**src/rtl/mem_arb_pkg.sv**
```systemverilog
// Shared definitions for the memory arbiter: FSM state encoding and a
// constant-evaluable clog2 used to size index and counter registers.
package mem_arb_pkg;

    typedef enum logic {
        ST_IDLE = 1'b0,
        ST_BUSY = 1'b1
    } state_t;

    // Ceiling log2; returns 0 for values of 0 or 1
    function automatic int clog2(input int value);
        int result;
        result = 0;
        while ((1 << result) < value) begin
            result = result + 1;
        end
        return result;
    endfunction

endpackage

```
**src/rtl/rr_picker.sv**
```systemverilog
// Round-robin request picker: finds the first active request at or above the
// rotating pointer, wrapping around to the lowest index when none is found above.
module rr_picker
    import mem_arb_pkg::*;
#(
    parameter int NREQ = 2,
    parameter int IW   = clog2(NREQ)
) (
    input  logic [NREQ-1:0] req,
    input  logic [IW-1:0]   rr_ptr,
    output logic            found,
    output logic [IW-1:0]   winner
);

    logic [NREQ-1:0] upper_req;

    // Requests at or above the pointer get first chance in this round
    always_comb begin
        upper_req = '0;
        for (int i = 0; i < NREQ; i++) begin
            upper_req[i] = req[i] && (IW'(i) >= rr_ptr);
        end
    end

    // Lowest active request overall, overridden by the lowest one at/above the pointer
    always_comb begin
        found  = |req;
        winner = '0;
        for (int i = NREQ - 1; i >= 0; i--) begin
            if (req[i]) begin
                winner = IW'(i);
            end
        end
        for (int i = NREQ - 1; i >= 0; i--) begin
            if (upper_req[i]) begin
                winner = IW'(i);
            end
        end
    end

endmodule

```
**src/rtl/mem_arbiter.sv**
```systemverilog
// Shares one single-port combinational memory between NREQ masters.
// Round-robin grant, optional lock for multi-access sequences with a MAX_HOLD
// starvation limit, and a registered read-data return path.
module mem_arbiter
    import mem_arb_pkg::*;
#(
    parameter int NREQ     = 2,
    parameter int AW       = 32,
    parameter int DW       = 32,
    parameter int MAX_HOLD = 16
) (
    input  logic               clk,
    input  logic               reset,
    input  logic [NREQ-1:0]    req,
    input  logic [NREQ-1:0]    lock,
    input  logic [NREQ-1:0]    we,
    input  logic [NREQ*AW-1:0] addr,
    input  logic [NREQ*DW-1:0] wdata,
    output logic [NREQ-1:0]    gnt,
    output logic [NREQ-1:0]    rvalid,
    output logic [DW-1:0]      rdata,
    output logic [AW-1:0]      mem_addr,
    output logic [DW-1:0]      mem_wdata,
    output logic               mem_we,
    input  logic [DW-1:0]      mem_rdata
);

    localparam int IW = clog2(NREQ);
    localparam int HW = (clog2(MAX_HOLD) < 1) ? 1 : clog2(MAX_HOLD);
    localparam logic [HW-1:0] HOLD_LAST = HW'(MAX_HOLD - 1);

    state_t        state;
    logic [IW-1:0] owner;
    logic [IW-1:0] rr_ptr;
    logic [HW-1:0] hold_cnt;

    logic          busy;
    logic          own_req;
    logic          own_lock;
    logic          own_we;
    logic [AW-1:0] own_addr;
    logic [DW-1:0] own_wdata;
    logic          others_waiting;
    logic          release_own;
    logic          rearbitrate;
    logic          pick_found;
    logic [IW-1:0] pick_winner;
    logic [IW-1:0] next_ptr;

    assign busy = (state == ST_BUSY);

    // Select the current owner's request, lock, and access fields
    always_comb begin
        own_req   = 1'b0;
        own_lock  = 1'b0;
        own_we    = 1'b0;
        own_addr  = '0;
        own_wdata = '0;
        for (int i = 0; i < NREQ; i++) begin
            if (owner == IW'(i)) begin
                own_req   = req[i];
                own_lock  = lock[i];
                own_we    = we[i];
                own_addr  = addr[i*AW +: AW];
                own_wdata = wdata[i*DW +: DW];
            end
        end
    end

    // Grant is a one-hot decode of the registered owner while busy
    always_comb begin
        gnt = '0;
        for (int i = 0; i < NREQ; i++) begin
            gnt[i] = busy && (owner == IW'(i));
        end
    end

    // Owner gives up the memory when done, unlocked, or held too long against a waiting master
    always_comb begin
        others_waiting = |(req & ~gnt);
        release_own    = !own_req || !own_lock || ((hold_cnt == HOLD_LAST) && others_waiting);
        rearbitrate    = !busy || release_own;
    end

    rr_picker #(
        .NREQ (NREQ),
        .IW   (IW)
    ) u_picker (
        .req    (req),
        .rr_ptr (rr_ptr),
        .found  (pick_found),
        .winner (pick_winner)
    );

    assign next_ptr = (pick_winner == IW'(NREQ - 1)) ? '0 : pick_winner + IW'(1);

    // Memory side follows the owner directly; nothing is driven while idle
    always_comb begin
        mem_addr  = busy ? own_addr : '0;
        mem_wdata = busy ? own_wdata : '0;
        mem_we    = busy && own_req && own_we;
    end

    // Ownership FSM: re-arbitrate on release, otherwise count consecutive locked grants
    always_ff @(posedge clk or posedge reset) begin
        if (reset) begin
            state    <= ST_IDLE;
            owner    <= '0;
            rr_ptr   <= '0;
            hold_cnt <= '0;
        end else if (rearbitrate) begin
            hold_cnt <= '0;
            if (pick_found) begin
                state  <= ST_BUSY;
                owner  <= pick_winner;
                rr_ptr <= next_ptr;
            end else begin
                state <= ST_IDLE;
            end
        end else if (hold_cnt != HOLD_LAST) begin
            hold_cnt <= hold_cnt + HW'(1);
        end
    end

    // Capture read data for the owner's read and pulse its rvalid for one cycle
    always_ff @(posedge clk or posedge reset) begin
        if (reset) begin
            rdata  <= '0;
            rvalid <= '0;
        end else begin
            rvalid <= '0;
            if (busy && own_req && !own_we) begin
                rdata  <= mem_rdata;
                rvalid <= gnt;
            end
        end
    end

endmodule

```
**config.mk**
```make
export PLATFORM = ihp-sg13g2
export DESIGN_NAME = mem_arbiter
export DESIGN_NICKNAME = d
export VERILOG_FILES = /design/src/rtl/mem_arb_pkg.sv /design/src/rtl/rr_picker.sv /design/src/rtl/mem_arbiter.sv
export SDC_FILE = /design/constraint.sdc
export NUM_CORES = 1
export LEC_CHECK = 0
export BUFFER_PORTS_ARGS = -buffer_cell sg13g2_buf_4
export CAP_MARGIN = 20
export CORE_UTILIZATION = 37
export DETAILED_ROUTE_END_ITERATION = 10
export MAX_ROUTING_LAYER = Metal4
export PLACE_DENSITY = 0.79
export SLEW_MARGIN = 15
export SYNTH_ARGS = -nofsm -noshare
export SYNTH_HDL_FRONTEND = slang
export SYNTH_SLANG_ARGS = --single-unit
```
**constraint.sdc**
```tcl
create_clock -name clk -period 1.1 [get_ports clk]
set_input_delay 0.11 -clock clk [delete_from_list [all_inputs] [get_ports clk]]
set_output_delay 0.11 -clock clk [all_outputs]
set_load 0.01 [all_outputs]
```
==> results of run 1 <==
## cell usage in the layout (no fill, tap or decap), drive strengths merged, types with 5 or more instances in the layout
cell | synthesis | layout
and2 | 69 | 69
buf | 20 | 328
dfrbpq | 41 | 41
inv | 7 | 14
mux2 | 96 | 96
nand2 | 5 | 5
nand2b | 5 | 5
nor2 | 6 | 6
o21ai | 6 | 6
## through the flow
stage / hold slack, ns / area, sq um / TNS, ns / power, W / util, %
floorplan: 0.227 / 4960 / 0 / 0.00443 / -
global placement: 0.279 / 9170 / 0 / 0.00631 / 70.2
detailed placement: 0.293 / 9170 / 0 / 0.00637 / 70.2
CTS: 0.0623 / 9620 / -1.01 / 0.00733 / 73.7
global route: 0.0497 / 9840 / -5.56 / 0.00778 / 75.3
finish: 0.0737 / 9840 / -0.335 / 0.00744 / 75.3
## cells by family after synthesis
group / count (synthesis) / share of synthesized area (%)
AOI/OAI and AO/OA: 12 / 2.48
buffers and inverters: 27 / 4.39
DFF: 41 / 40.5
muxes: 96 / 35.1
and+or+nand+nor: 97 / 17.5
## registers in the layout (all words and copies together) (netlist names)
name,count
busy,1
hold_cnt,4
rvalid,2
rdata,32
owner,1
rr_ptr,1
## power by group
part	switching, W	internal [W]	total, W
Clock	0.000338	0.000319	0.000657
Sequential	0.000203	0.00274	0.00295
Combinational	0.00124	0.00259	0.00384
## worst paths after layout
path,start,endpoint,slack (ns),cells past startpoint
max,owner,mem_addr[11],-0.03,6
min,mem_rdata[2],rdata[2],0.07,2
max reg2reg,owner,rdata[5],0.01,7
min reg2reg,rr_ptr,rr_ptr,0.30,2
max in group asynchronous,reset,rdata[9],0.57,4
min in group asynchronous,reset,rdata[29],0.14,2
## what timing repair did
item                                    4_1_cts  5_1_grt
pin swaps                                     0        9
setup buffers                                 5        2
endpoints found under the setup margin       64       99
resized for setup                            30       33
## layout make-up
cell class                 instances  area share [%]
clock buffer                       9            1.33
sequential                        41            20.4
multi-input combinational        205            28.0
clock inverter                     7           0.387
inverter                           7           0.387
timing repair buffer             319            49.5
## per-layer routing
layer | GRT usage, % | wire, um | up-vias | share of wire, %
Metal5 | - | 0 | - | 0
Metal2 | 23.8 | 8700 | 1332 | 46
Metal4 | 0.632 | 385 | 0 | 2.0
Metal3 | 20.6 | 9970 | 40 | 52
Metal1 | - | - | 1583 | -
## worst max-delay path: stages, from the launching register on
cell and delay, ns:
dfrbpq_2 0.20, buf_8 0.09, buf_16 0.08, buf_2 0.09, mux2_1 0.16, and2_1 0.08
buf_4 0.08
==> summary by stage, run 1 <==
Layout
Summing all flip-flop and latch instances after layout gives 0.00201 sq mm. 0 antenna diodes ended up in the layout. After filler insertion, the fill cell instance count of the layout stands at 554.

The post-route netlist has 55.6% of its cells at a drive strength greater than 1. The final instance count without filler cells is 588. In the final design database the tool counted 751 nets. Summing all multi-input logic gate instances after layout gives 0.00275 sq mm.

From synthesis to final layout, the design area changed by 98.4%.

Timing
Measured against its own limit, the worst slew margin works out to 90.1%. The fmax is 0.888 GHz. The final critical delay including setup and external delays is 1.13 ns. The final number of max-transition violations was 0. In the post-route analysis, the smallest setup slack over all paths is -0.0256 ns. The final count of negative-setup-slack endpoints is 34. For the pin with the worst max-slew slack, the measured transition is 0.248 ns.

Setup repair after global routing could not meet its margin everywhere. The hold violation count in the final report is 0. For the final database, setup skew stands at 0.00553 ns. The number of max-fanout violations in the final report was 0.

The portion of the clock cycle consumed by the worst path in the final layout is 102%.

Global routing
Summed over all layers, the global routing overflow is 0. The all-layer global routing usage is 15.5%. The via count of the first global-routing pass was 3378. The number of antenna violations at the first check in global routing is 0. The maximum number of pins on one net before global-route repair is 9. The first global-routing pass estimated 27.0 mm of wire.

Floorplan
The top-level I/O count is 269. The initial utilization of the core area, before any placement, comes to 38.0%. Measured along the y axis, the die boundary spans 151 um.

In this run the horizontal extent of the chip is 151 um. The well tap count is 0. The floorplan step defined a core boundary enclosing 0.0131 sq mm.

In this run the core area contains 30 standard-cell rows. The die outline area is 0.0227 sq mm.

Clock tree
The H-tree was split into 3 levels. The CTS buffer count is 9. CTS saw 41 sinks.

Clock latency on the worst-skew pair, taken at its later pin, is 0.22 ns. The CTS tree is done. The buffer levels on the longest clock path is 2. The clock-pin slew of the registers on the worst-case setup and hold paths is 0.05 ns. After clock tree synthesis, the flow added hold-fix buffers numbering 0. The tree is rooted in a buf_4.

Yosys
Yosys attributes the largest share of cell area to dfrbpq_1 (40%), mux2_1 (35%), and2_1 (13%). The total nets after synthesis is 441. The count of synthesis-stage warnings from yosys is 1.

The area share of the leading cell type in the synthesized netlist is 40.5%. The part of the Yosys area used for sequential elements is 40.5%. In the synthesized netlist the dominant register cell turns out to be dfrbpq_1. In this run, distinct cell masters in the synthesized netlist total 20. mux2_1 is the most common cell in the netlist. The post-synthesis instance area is 0.00496 sq mm. Counting flops and latches in the post-synthesis netlist gives 41. The cell count after synthesis is 273. Sorting the synthesized cells by how often they occur yields mux2_1 (96), and2_1 (69), dfrbpq_1 (41), buf_2 (10), buf_1 (9). The largest total area in the synthesized netlist belongs to dfrbpq_1. A synthesized cell averages 18.2 sq um.

Flow run
The number of max-cap violations is 0.

Setup path
The critical path launch point type is a register. Data on the critical path arrives at its endpoint at 1.02 ns. At the worst endpoint, the required time is 0.99 ns. The largest driver fanout on the critical path is 8. The critical path capture point type is a primary output. The path type of the worst setup path is reg -> out.

Routing
The routed wire length is 19.1 mm. The final route contains 2955 vias. The number of iterations in the first detailed-routing pass is 4. The number of remaining DRC errors is 0. Using the TritonRoute via totals, the vias-per-cell ratio works out to 5.03. The wire length per cell after detailed routing is 32.4 um. The first-iteration detailed-routing DRC count is 112. The residual antenna-violating net count after detailed routing is 0.

Outcome
The run finished, with violations left. The final reports fail on negative setup slack.

Worst hold path
The min-delay analysis places its worst path in the category in -> reg.

Place
OpenSTA, run right after detailed placement, puts the worst setup slack at 0.0587 ns. The count of buffers from port buffering is 268. The final weighted congestion of routability-driven global placement is 0.905. The cell count after placement is 565. Summed over all nets, the half-perimeter wirelength after detailed placement is 16.7 mm.

Power
The leakage dissipation is 320 nW. Dividing total power by cell area gives a power density of 756 mW/mm^2. The maximum vdd drop is 0.0118 V.
Power figures use the tool's default switching activity.
==> inputs of run 2 (changes only) <==
--- a/config.mk
+++ b/config.mk
@@ -9,6 +9,7 @@
 export CAP_MARGIN = 20
 export CORE_UTILIZATION = 37
 export DETAILED_ROUTE_END_ITERATION = 10
+export HOLD_SLACK_MARGIN = 0.08
 export MAX_ROUTING_LAYER = Metal4
 export PLACE_DENSITY = 0.79
 export SLEW_MARGIN = 15
==> run 2 against run 1 <==
Power grew 2.0%. Critical path depth is the same. Clock power grew 3%. Clock-buffer cell count is the same. First-iteration DRC count grew 22%. Setup slack gained 0.00071 ns. Non-clock buffer count grew 32. Sequential share of layout area shrank 1.0 points. Global-route usage grew 1.0 points. The run still ends with negative setup slack unresolved.
==> summary by stage, run 2 (synthesis results as in run 1) <==
Outcome
The run finished, with violations left. The final reports fail on negative setup slack.

Clock tree
The clock-pin slew of the registers on the worst-case setup and hold paths is 0.05 ns (about the same). The number of clock sinks was 41 (unchanged). The CTS tree is done. The buffer levels on the longest clock path is 2 (unchanged). The clock latency at the later pin of the worst-skew pair was 0.22 ns (about the same). The deepest level of the CTS H-tree is 3 (unchanged). The CTS buffer count is 9 (unchanged).

The cell chosen for the clock root is buf_4.

Setup path
The path type of the worst setup path is reg -> out. The worst setup path is launched from a register. The setup slack on the worst flop-to-flop path is 0.01 ns (about the same). The arrival time of the worst setup path is 1.01 ns (about the same). The critical path capture point type is a primary output. The worst register-to-register path begins at owner. The depth of the worst register-to-register path is 7 (unchanged). The largest driver fanout on the critical path is 8 (unchanged).

The end of the worst register-to-register path is rdata[14]. The data required time at the worst endpoint is 0.99 ns (about the same).

Timing
The final number of max-transition violations is 0 (unchanged). The hold violation count in the final report came to 0 (unchanged). The portion of the clock cycle consumed by the worst path in the final layout came to 102% (about the same). The headroom to the max-slew limit is 90.2% (+0.14 points). The final critical delay including setup and external delays is 1.12 ns (-0.000711 ns).

The worst clock skew is 0.00597 ns (+0.000435 ns). The transition time at the pin with the least slew margin is 0.245 ns (-0.00359 ns). The fmax is 0.889 GHz (about the same). The number of max-fanout violations in the final report is 0 (unchanged). The final count of negative-setup-slack endpoints is 32 (-5.9%).

The final worst slack is -0.0248 ns (+0.000711 ns). Setup repair after global routing could not meet its margin everywhere.

Layout
The antenna diode instance count is 0 (unchanged). The layout-stage area growth over the synthesis result is 109%. The flip-flop count of the largest register after layout came to 32 (unchanged). The number of fill cells is 491 (-11%). The leading cell type in the layout, fill and taps excluded is buf_4.

The count of nets after finishing is 783 (+4.3%). The ratio of cells with drive above 1 in the final layout is 52.7% (-2.9 points). More flip-flops sit in one register than any other, and that register is rdata. The post-layout utilization of the core is 79.3% (+4.0 points). The top cell types in the final layout, fill and taps aside, are buf_4 (273), mux2_1 (96), and2_1 (64).

The largest registers in the layout are rdata (32), hold_cnt (4), rvalid (2).

Global routing
The number of antenna violations at the first check in global routing was 0 (unchanged). The first-pass GRT wire length is 28.7 mm (+6.4%). The all-layer global routing usage is 16.5% (+1.0 points). The total overflow reported by the global router is 0 (unchanged). The maximum number of pins on one net before global-route repair is 9 (unchanged). The via count of the first global-routing pass was 3516 (+4.1%).

Place
The post-detailed-placement half-perimeter wirelength is 16.7 mm (unchanged). The worst slack at placement is 0.0587 ns (unchanged). The count of buffers from port buffering is 268 (unchanged).

The final weighted congestion of routability-driven global placement is 0.905 (unchanged).

Floorplan
The die outline area is 0.0227 sq mm (unchanged). The standard cell core area came to 0.0131 sq mm (unchanged). The top-level I/O count came to 269 (unchanged). The well tap count is 0 (unchanged). The die extent in y is 151 um (unchanged). The starting density of the core is 38.0% (unchanged).

The width of the die is 151 um (unchanged). The total number of placement rows came to 30 (unchanged).

Worst hold path
The class of the tightest hold or removal check is in -> reg. The worst hold path begins at req[1]. The number of cells on the worst hold path is 2 (unchanged). The endpoint of the worst hold path is busy.

Power
The power per cell area was 732 mW/mm^2 (-3.1%). The maximum vdd drop is 0.00862 V (-27%). The leakage dissipation is 305 nW (-4.7%).

Routing
The routed wire length is 20.5 mm (+7.5%). The via count came to 3153 (+6.7%). The number of remaining DRC errors is 0 (unchanged). The number of vias per cell after detailed routing is 5.09 (+1.2%). The wire length per cell after detailed routing came to 33.1 um (+2.0%).

The residual antenna-violating net count after detailed routing was 0 (unchanged). The first-iteration detailed-routing DRC count is 137 (+22%). The number of iterations in the first detailed-routing pass is 4 (unchanged).

Flow run
The number of max-cap violations is 0 (unchanged).
==> run 2: cell count changes in the layout (fill, tap and decap cells not counted) <==
cell	change
dlygate4sd3_1	+32
==> run 2: worst max-delay path, cell delays in order, from the launching register on <==
cell      delay, ns
dfrbpq_2       0.20
buf_8          0.09
buf_8          0.09
buf_8          0.08
mux2_1         0.14
and2_1         0.10
buf_4          0.09
==> run 2: worst max path at each step <==
stage / startpoint / to / cells after the start
4_1_cts: owner / mem_wdata[4] / 5
5_1_grt: owner / mem_addr[11] / 6
2_1_floorplan: reset / busy / 1
3_5_place_dp: owner / mem_addr[13] / 6
3_3_place_gp: owner / mem_addr[14] / 6
6_report: owner / mem_addr[13] / 6
==> run 2: repair_timing <==
action | CTS | global route
gates resized for setup | 30 | 33
hold endpoints to repair | 27 | 5
setup buffers | 5 | 2
endpoints found under the setup margin | 64 | 99
pin swaps | 0 | 9
hold buffers | 27 | 5
==> run 2: cell type report <==
type                            instances  area [sq um]  share of cell area (%)
Timing Repair Buffer                  351          5390                    52.0
Clock buffer                            9           131                    1.26
Clock inverter                          7          38.1                   0.368
Multi-Input combinational cell        205          2750                    26.6
Sequential cell                        41          2010                    19.4
Inverter                                7          38.1                   0.368
==> run 2: stage by stage <==
| step | power, W | hold WS (ns) | TNS [ns] | cells | cell area, sq um |
|---|---|---|---|---|---|
| floorplan | 0.00443 | 0.227 | 0 | 273 | 4960 |
| global placement | 0.00631 | 0.279 | 0 | 565 | 9170 |
| detailed placement | 0.00637 | 0.293 | 0 | 565 | 9170 |
| CTS | 0.00739 | 0.0801 | -1.01 | 613 | 10100 |
| global route | 0.00791 | 0.0890 | -5.53 | 620 | 10400 |
| finish | 0.00759 | 0.105 | -0.302 | 620 | 10400 |
==> run 2: where the power goes <==
group	internal, W	switching, W	total (W)
clock network	0.000320	0.000354	0.000674
logic	0.00265	0.00130	0.00395
registers	0.00274	0.000225	0.00297
==> run 2: routing by layer <==
| layer | part of all wire (%) | routed length [um] | GRT usage [%] |
|---|---|---|---|
| Metal4 | 2.2 | 443 | 0.632 |
| Metal5 | 0 | 0 | - |
| Metal3 | 50 | 10300 | 21.2 |
| Metal2 | 48 | 9760 | 26.5 |
==> inputs of run 3 (changes only) <==
--- a/config.mk
+++ b/config.mk
@@ -9,6 +9,7 @@
 export CAP_MARGIN = 20
 export CORE_UTILIZATION = 37
 export DETAILED_ROUTE_END_ITERATION = 10
+export GPL_TIMING_DRIVEN = 0
 export HOLD_SLACK_MARGIN = 0.08
 export MAX_ROUTING_LAYER = Metal4
 export PLACE_DENSITY = 0.79
==> constraint.sdc (replaced) <==
create_clock -name clk -period 1.1 [get_ports clk]
set_input_delay 0.11 -clock clk [delete_from_list [all_inputs] [get_ports clk]]
set_output_delay 0.11 -clock clk [all_outputs]
set_load 0.02 [all_outputs]
==> run 3 against run 2 <==
The run still ends with negative setup slack unresolved. Maximum frequency decreased by 7.7%. Cell area increased by 7.7%. Combinational power increased by 25%. Wire length increased by 7.1%. Final cell count increased by 1.5%.
==> summary by stage, run 3 (synthesis results as in run 1) <==
Global routing
The all-layer global routing usage is 18.0% (+1.5 points). The via count of the first global-routing pass came to 3663 (+4.2%). The maximum number of pins on one net before global-route repair came to 9 (unchanged). The number of antenna violations at the first check in global routing came to 0 (unchanged). The first-pass GRT wire length is 31.3 mm (+8.9%). The total overflow reported by the global router came to 0 (unchanged).

Setup path
The destination of the critical timing path is mem_addr[9]. The largest driver fanout on the critical path is 7 (-1). The data required time at the worst endpoint is 0.99 ns (about the same). The arrival time of the worst setup path is 1.11 ns (+0.10 ns). The end of the worst register-to-register path is rdata[18]. The critical path launch point type is a register.

Traced cell by cell, the critical path runs through buf_16, buf_16, buf_16, buf_4, mux2_1, and2_1, buf_4. The critical path startpoint is owner. The setup slack on the worst flop-to-flop path is -0.10 ns (-0.11 ns). The worst setup path is of the reg -> out kind.

The cell family contributing the most delay on the critical path is buffers and inverters. The count of buffer and inverter cells on the critical path is 5 (+1). The critical path capture point type is a primary output. The reg-to-reg startpoint is owner.

Among the stages of the critical path, the cell type that occurs most often is buf_16. The number of stages on the worst setup path is 7 (+1). The depth of the worst register-to-register path is 9 (+2). The highest-delay cell along the critical path is dfrbpq_2.

The maximum cell stage delay along the critical path came to 0.22 ns (+0.02 ns).

Timing
The worst clock skew came to 0.00257 ns (-0.00340 ns). The number of max-fanout violations in the final report is 0 (unchanged). Setup repair after global routing could not meet its margin everywhere.

The final sum of negative setup slack is -7.02 ns (-6.72 ns). The final number of max-transition violations was 0 (unchanged). The final worst slack came to -0.118 ns (-0.0936 ns).

The headroom to the max-slew limit is 90.7% (+0.42 points). The smallest hold slack came to 0.0855 ns (-0.0192 ns). The transition time at the pin with the least slew margin is 0.234 ns (-0.0104 ns).

The fmax is 0.821 GHz (-7.7%). The final critical delay including setup and external delays was 1.22 ns (+0.0936 ns). The hold violation count in the final report is 0 (unchanged).

The final count of negative-setup-slack endpoints came to 92 (+190%). The portion of the clock cycle consumed by the worst path in the final layout came to 111% (+8.5 points).

Clock tree
The deepest level of the CTS H-tree was 3 (unchanged). CTS placed an instance of buf_4 at the clock tree root. The CTS tree is done. The CTS buffer count is 9 (unchanged).

The clock latency at the later pin of the worst-skew pair is 0.22 ns (about the same). The number of clock sinks was 41 (unchanged). The buffer levels on the longest clock path is 2 (unchanged).

The clock-pin slew of the registers on the worst-case setup and hold paths is 0.04 ns (about the same).

Floorplan
The width of the die came to 151 um (unchanged). The standard cell core area came to 0.0131 sq mm (unchanged). The die extent in y is 151 um (unchanged). The die outline area was 0.0227 sq mm (unchanged). The well tap count is 0 (unchanged).

The top-level I/O count is 269 (unchanged). The total number of placement rows is 30 (unchanged). The starting density of the core is 38.0% (unchanged).

Power
The maximum vdd drop was 0.0171 V (+98%). The leakage dissipation is 295 nW (-3.3%). The power per cell area is 767 mW/mm^2 (+4.7%).

Flow run
The number of max-cap violations was 0 (unchanged).

Layout
The ratio of cells with drive above 1 in the final layout is 53.6% (+0.84 points). The number of fill cells was 384 (-22%). The flip-flop count of the largest register after layout is 32 (unchanged). The leading cell type in the layout, fill and taps excluded is buf_4. The combined flip-flop and latch cell area is 0.00201 sq mm (about the same). The top cell types in the final layout, fill and taps aside, are buf_4 (228), mux2_1 (96), buf_8 (72). More flip-flops sit in one register than any other, and that register is rdata. The count of nets after finishing is 792 (+1.1%).

In the final layout, the registers with the most flip-flops are rdata (32), hold_cnt (4), rvalid (2). The antenna diode instance count was 0 (unchanged). The area used by multi-input combinational logic is 0.00277 sq mm (+0.53%). The final instance count without filler cells is 629 (+1.5%).

The layout-stage area growth over the synthesis result is 125%.

Routing
The Metal4 layer wire length in the routed design was 324 um (-27%). The length of routed wiring on Metal2 is 10.8 mm (+11%). The routed wire length is 22.0 mm (+7.1%).

The wire length per cell after detailed routing is 34.9 um (+5.6%). The number of iterations in the first detailed-routing pass is 4 (unchanged). The total length of routed Metal3 wires is 10.8 mm (+4.9%). The number of remaining DRC errors was 0 (unchanged).

The first-iteration detailed-routing DRC count is 162 (+18%). The via count came to 3285 (+4.2%). The number of vias per cell after detailed routing is 5.22 (+2.7%). The residual antenna-violating net count after detailed routing was 0 (unchanged).

Place
The post-detailed-placement half-perimeter wirelength is 16.9 mm (+0.97%). The final weighted congestion of routability-driven global placement is 0.846 (-6.5%). The worst slack at placement is -0.326 ns (-0.384 ns). The count of buffers from port buffering is 268 (unchanged). The cell count after placement is 565 (unchanged).

Worst hold path
The number of cells on the worst hold path is 2 (unchanged). The class of the tightest hold or removal check is in -> reg.

Outcome
The checks that failed: negative setup slack. The run finished, with violations left.
[run 3: worst min path at each step]
stage             startpoint   endpoint  slack, ns
3_3_place_gp          rr_ptr     rr_ptr       0.28
3_5_place_dp    mem_rdata[8]   rdata[8]       0.31
4_1_cts        mem_rdata[13]  rdata[13]       0.08
6_report        mem_rdata[5]   rdata[5]       0.09
2_1_floorplan         req[1]       busy       0.23
5_1_grt         mem_rdata[5]   rdata[5]       0.08
[run 3: timing repair]
action / CTS / global route
hold endpoints to repair: 25 / 3
pin swaps: 34 / 24
resized for setup: 142 / 28
endpoints found under the setup margin: 89 / 101
hold buffers: 25 / 3
setup buffers: 15 / 8
[run 3: routing by layer]
layer   up-vias  share of wire [%]  GRT usage (%)
Metal2     1568                 49           30.9
Metal1     1667                  -              -
Metal3       50                 49           21.8
Metal5        -                  0              -
Metal4        0                1.5          0.122
[run 3: metrics by stage]
step	power, W	area, sq um	utilization (%)
final	0.00856	11200	85.4
after global routing	0.00889	11200	85.4
after CTS	0.00844	11000	84.0
after detailed placement	0.00660	9020	69.1
after global placement	0.00648	8850	67.8
after floorplan	0.00478	4960	-
[run 3: power breakdown]
group / total (W) / internal [W] / switching [W]
registers: 0.00295 / 0.00274 / 0.000211
logic: 0.00494 / 0.00316 / 0.00179
clock network: 0.000659 / 0.000320 / 0.000339
[run 3: layout make-up]
| class | instances | share of cell area (%) |
|---|---|---|
| plain buffers | 19 | 4.52 |
| flip-flops and latches | 41 | 18.0 |
| clock buffers | 9 | 1.17 |
| multi-input cells | 205 | 24.8 |
| inverters | 7 | 0.341 |
| repair buffers | 341 | 50.8 |
| clock inverters | 7 | 0.341 |
[run 3: worst register-to-register path, delay by kind of cell, from the launching register on]
kind | cells | stage delay, ns
AO/OA/AOI/OAI | 1 | 0.06
buffers and inverters | 5 | 0.42
flip-flops | 1 | 0.22
multiplexers | 1 | 0.14
AND/OR/NAND/NOR | 2 | 0.23
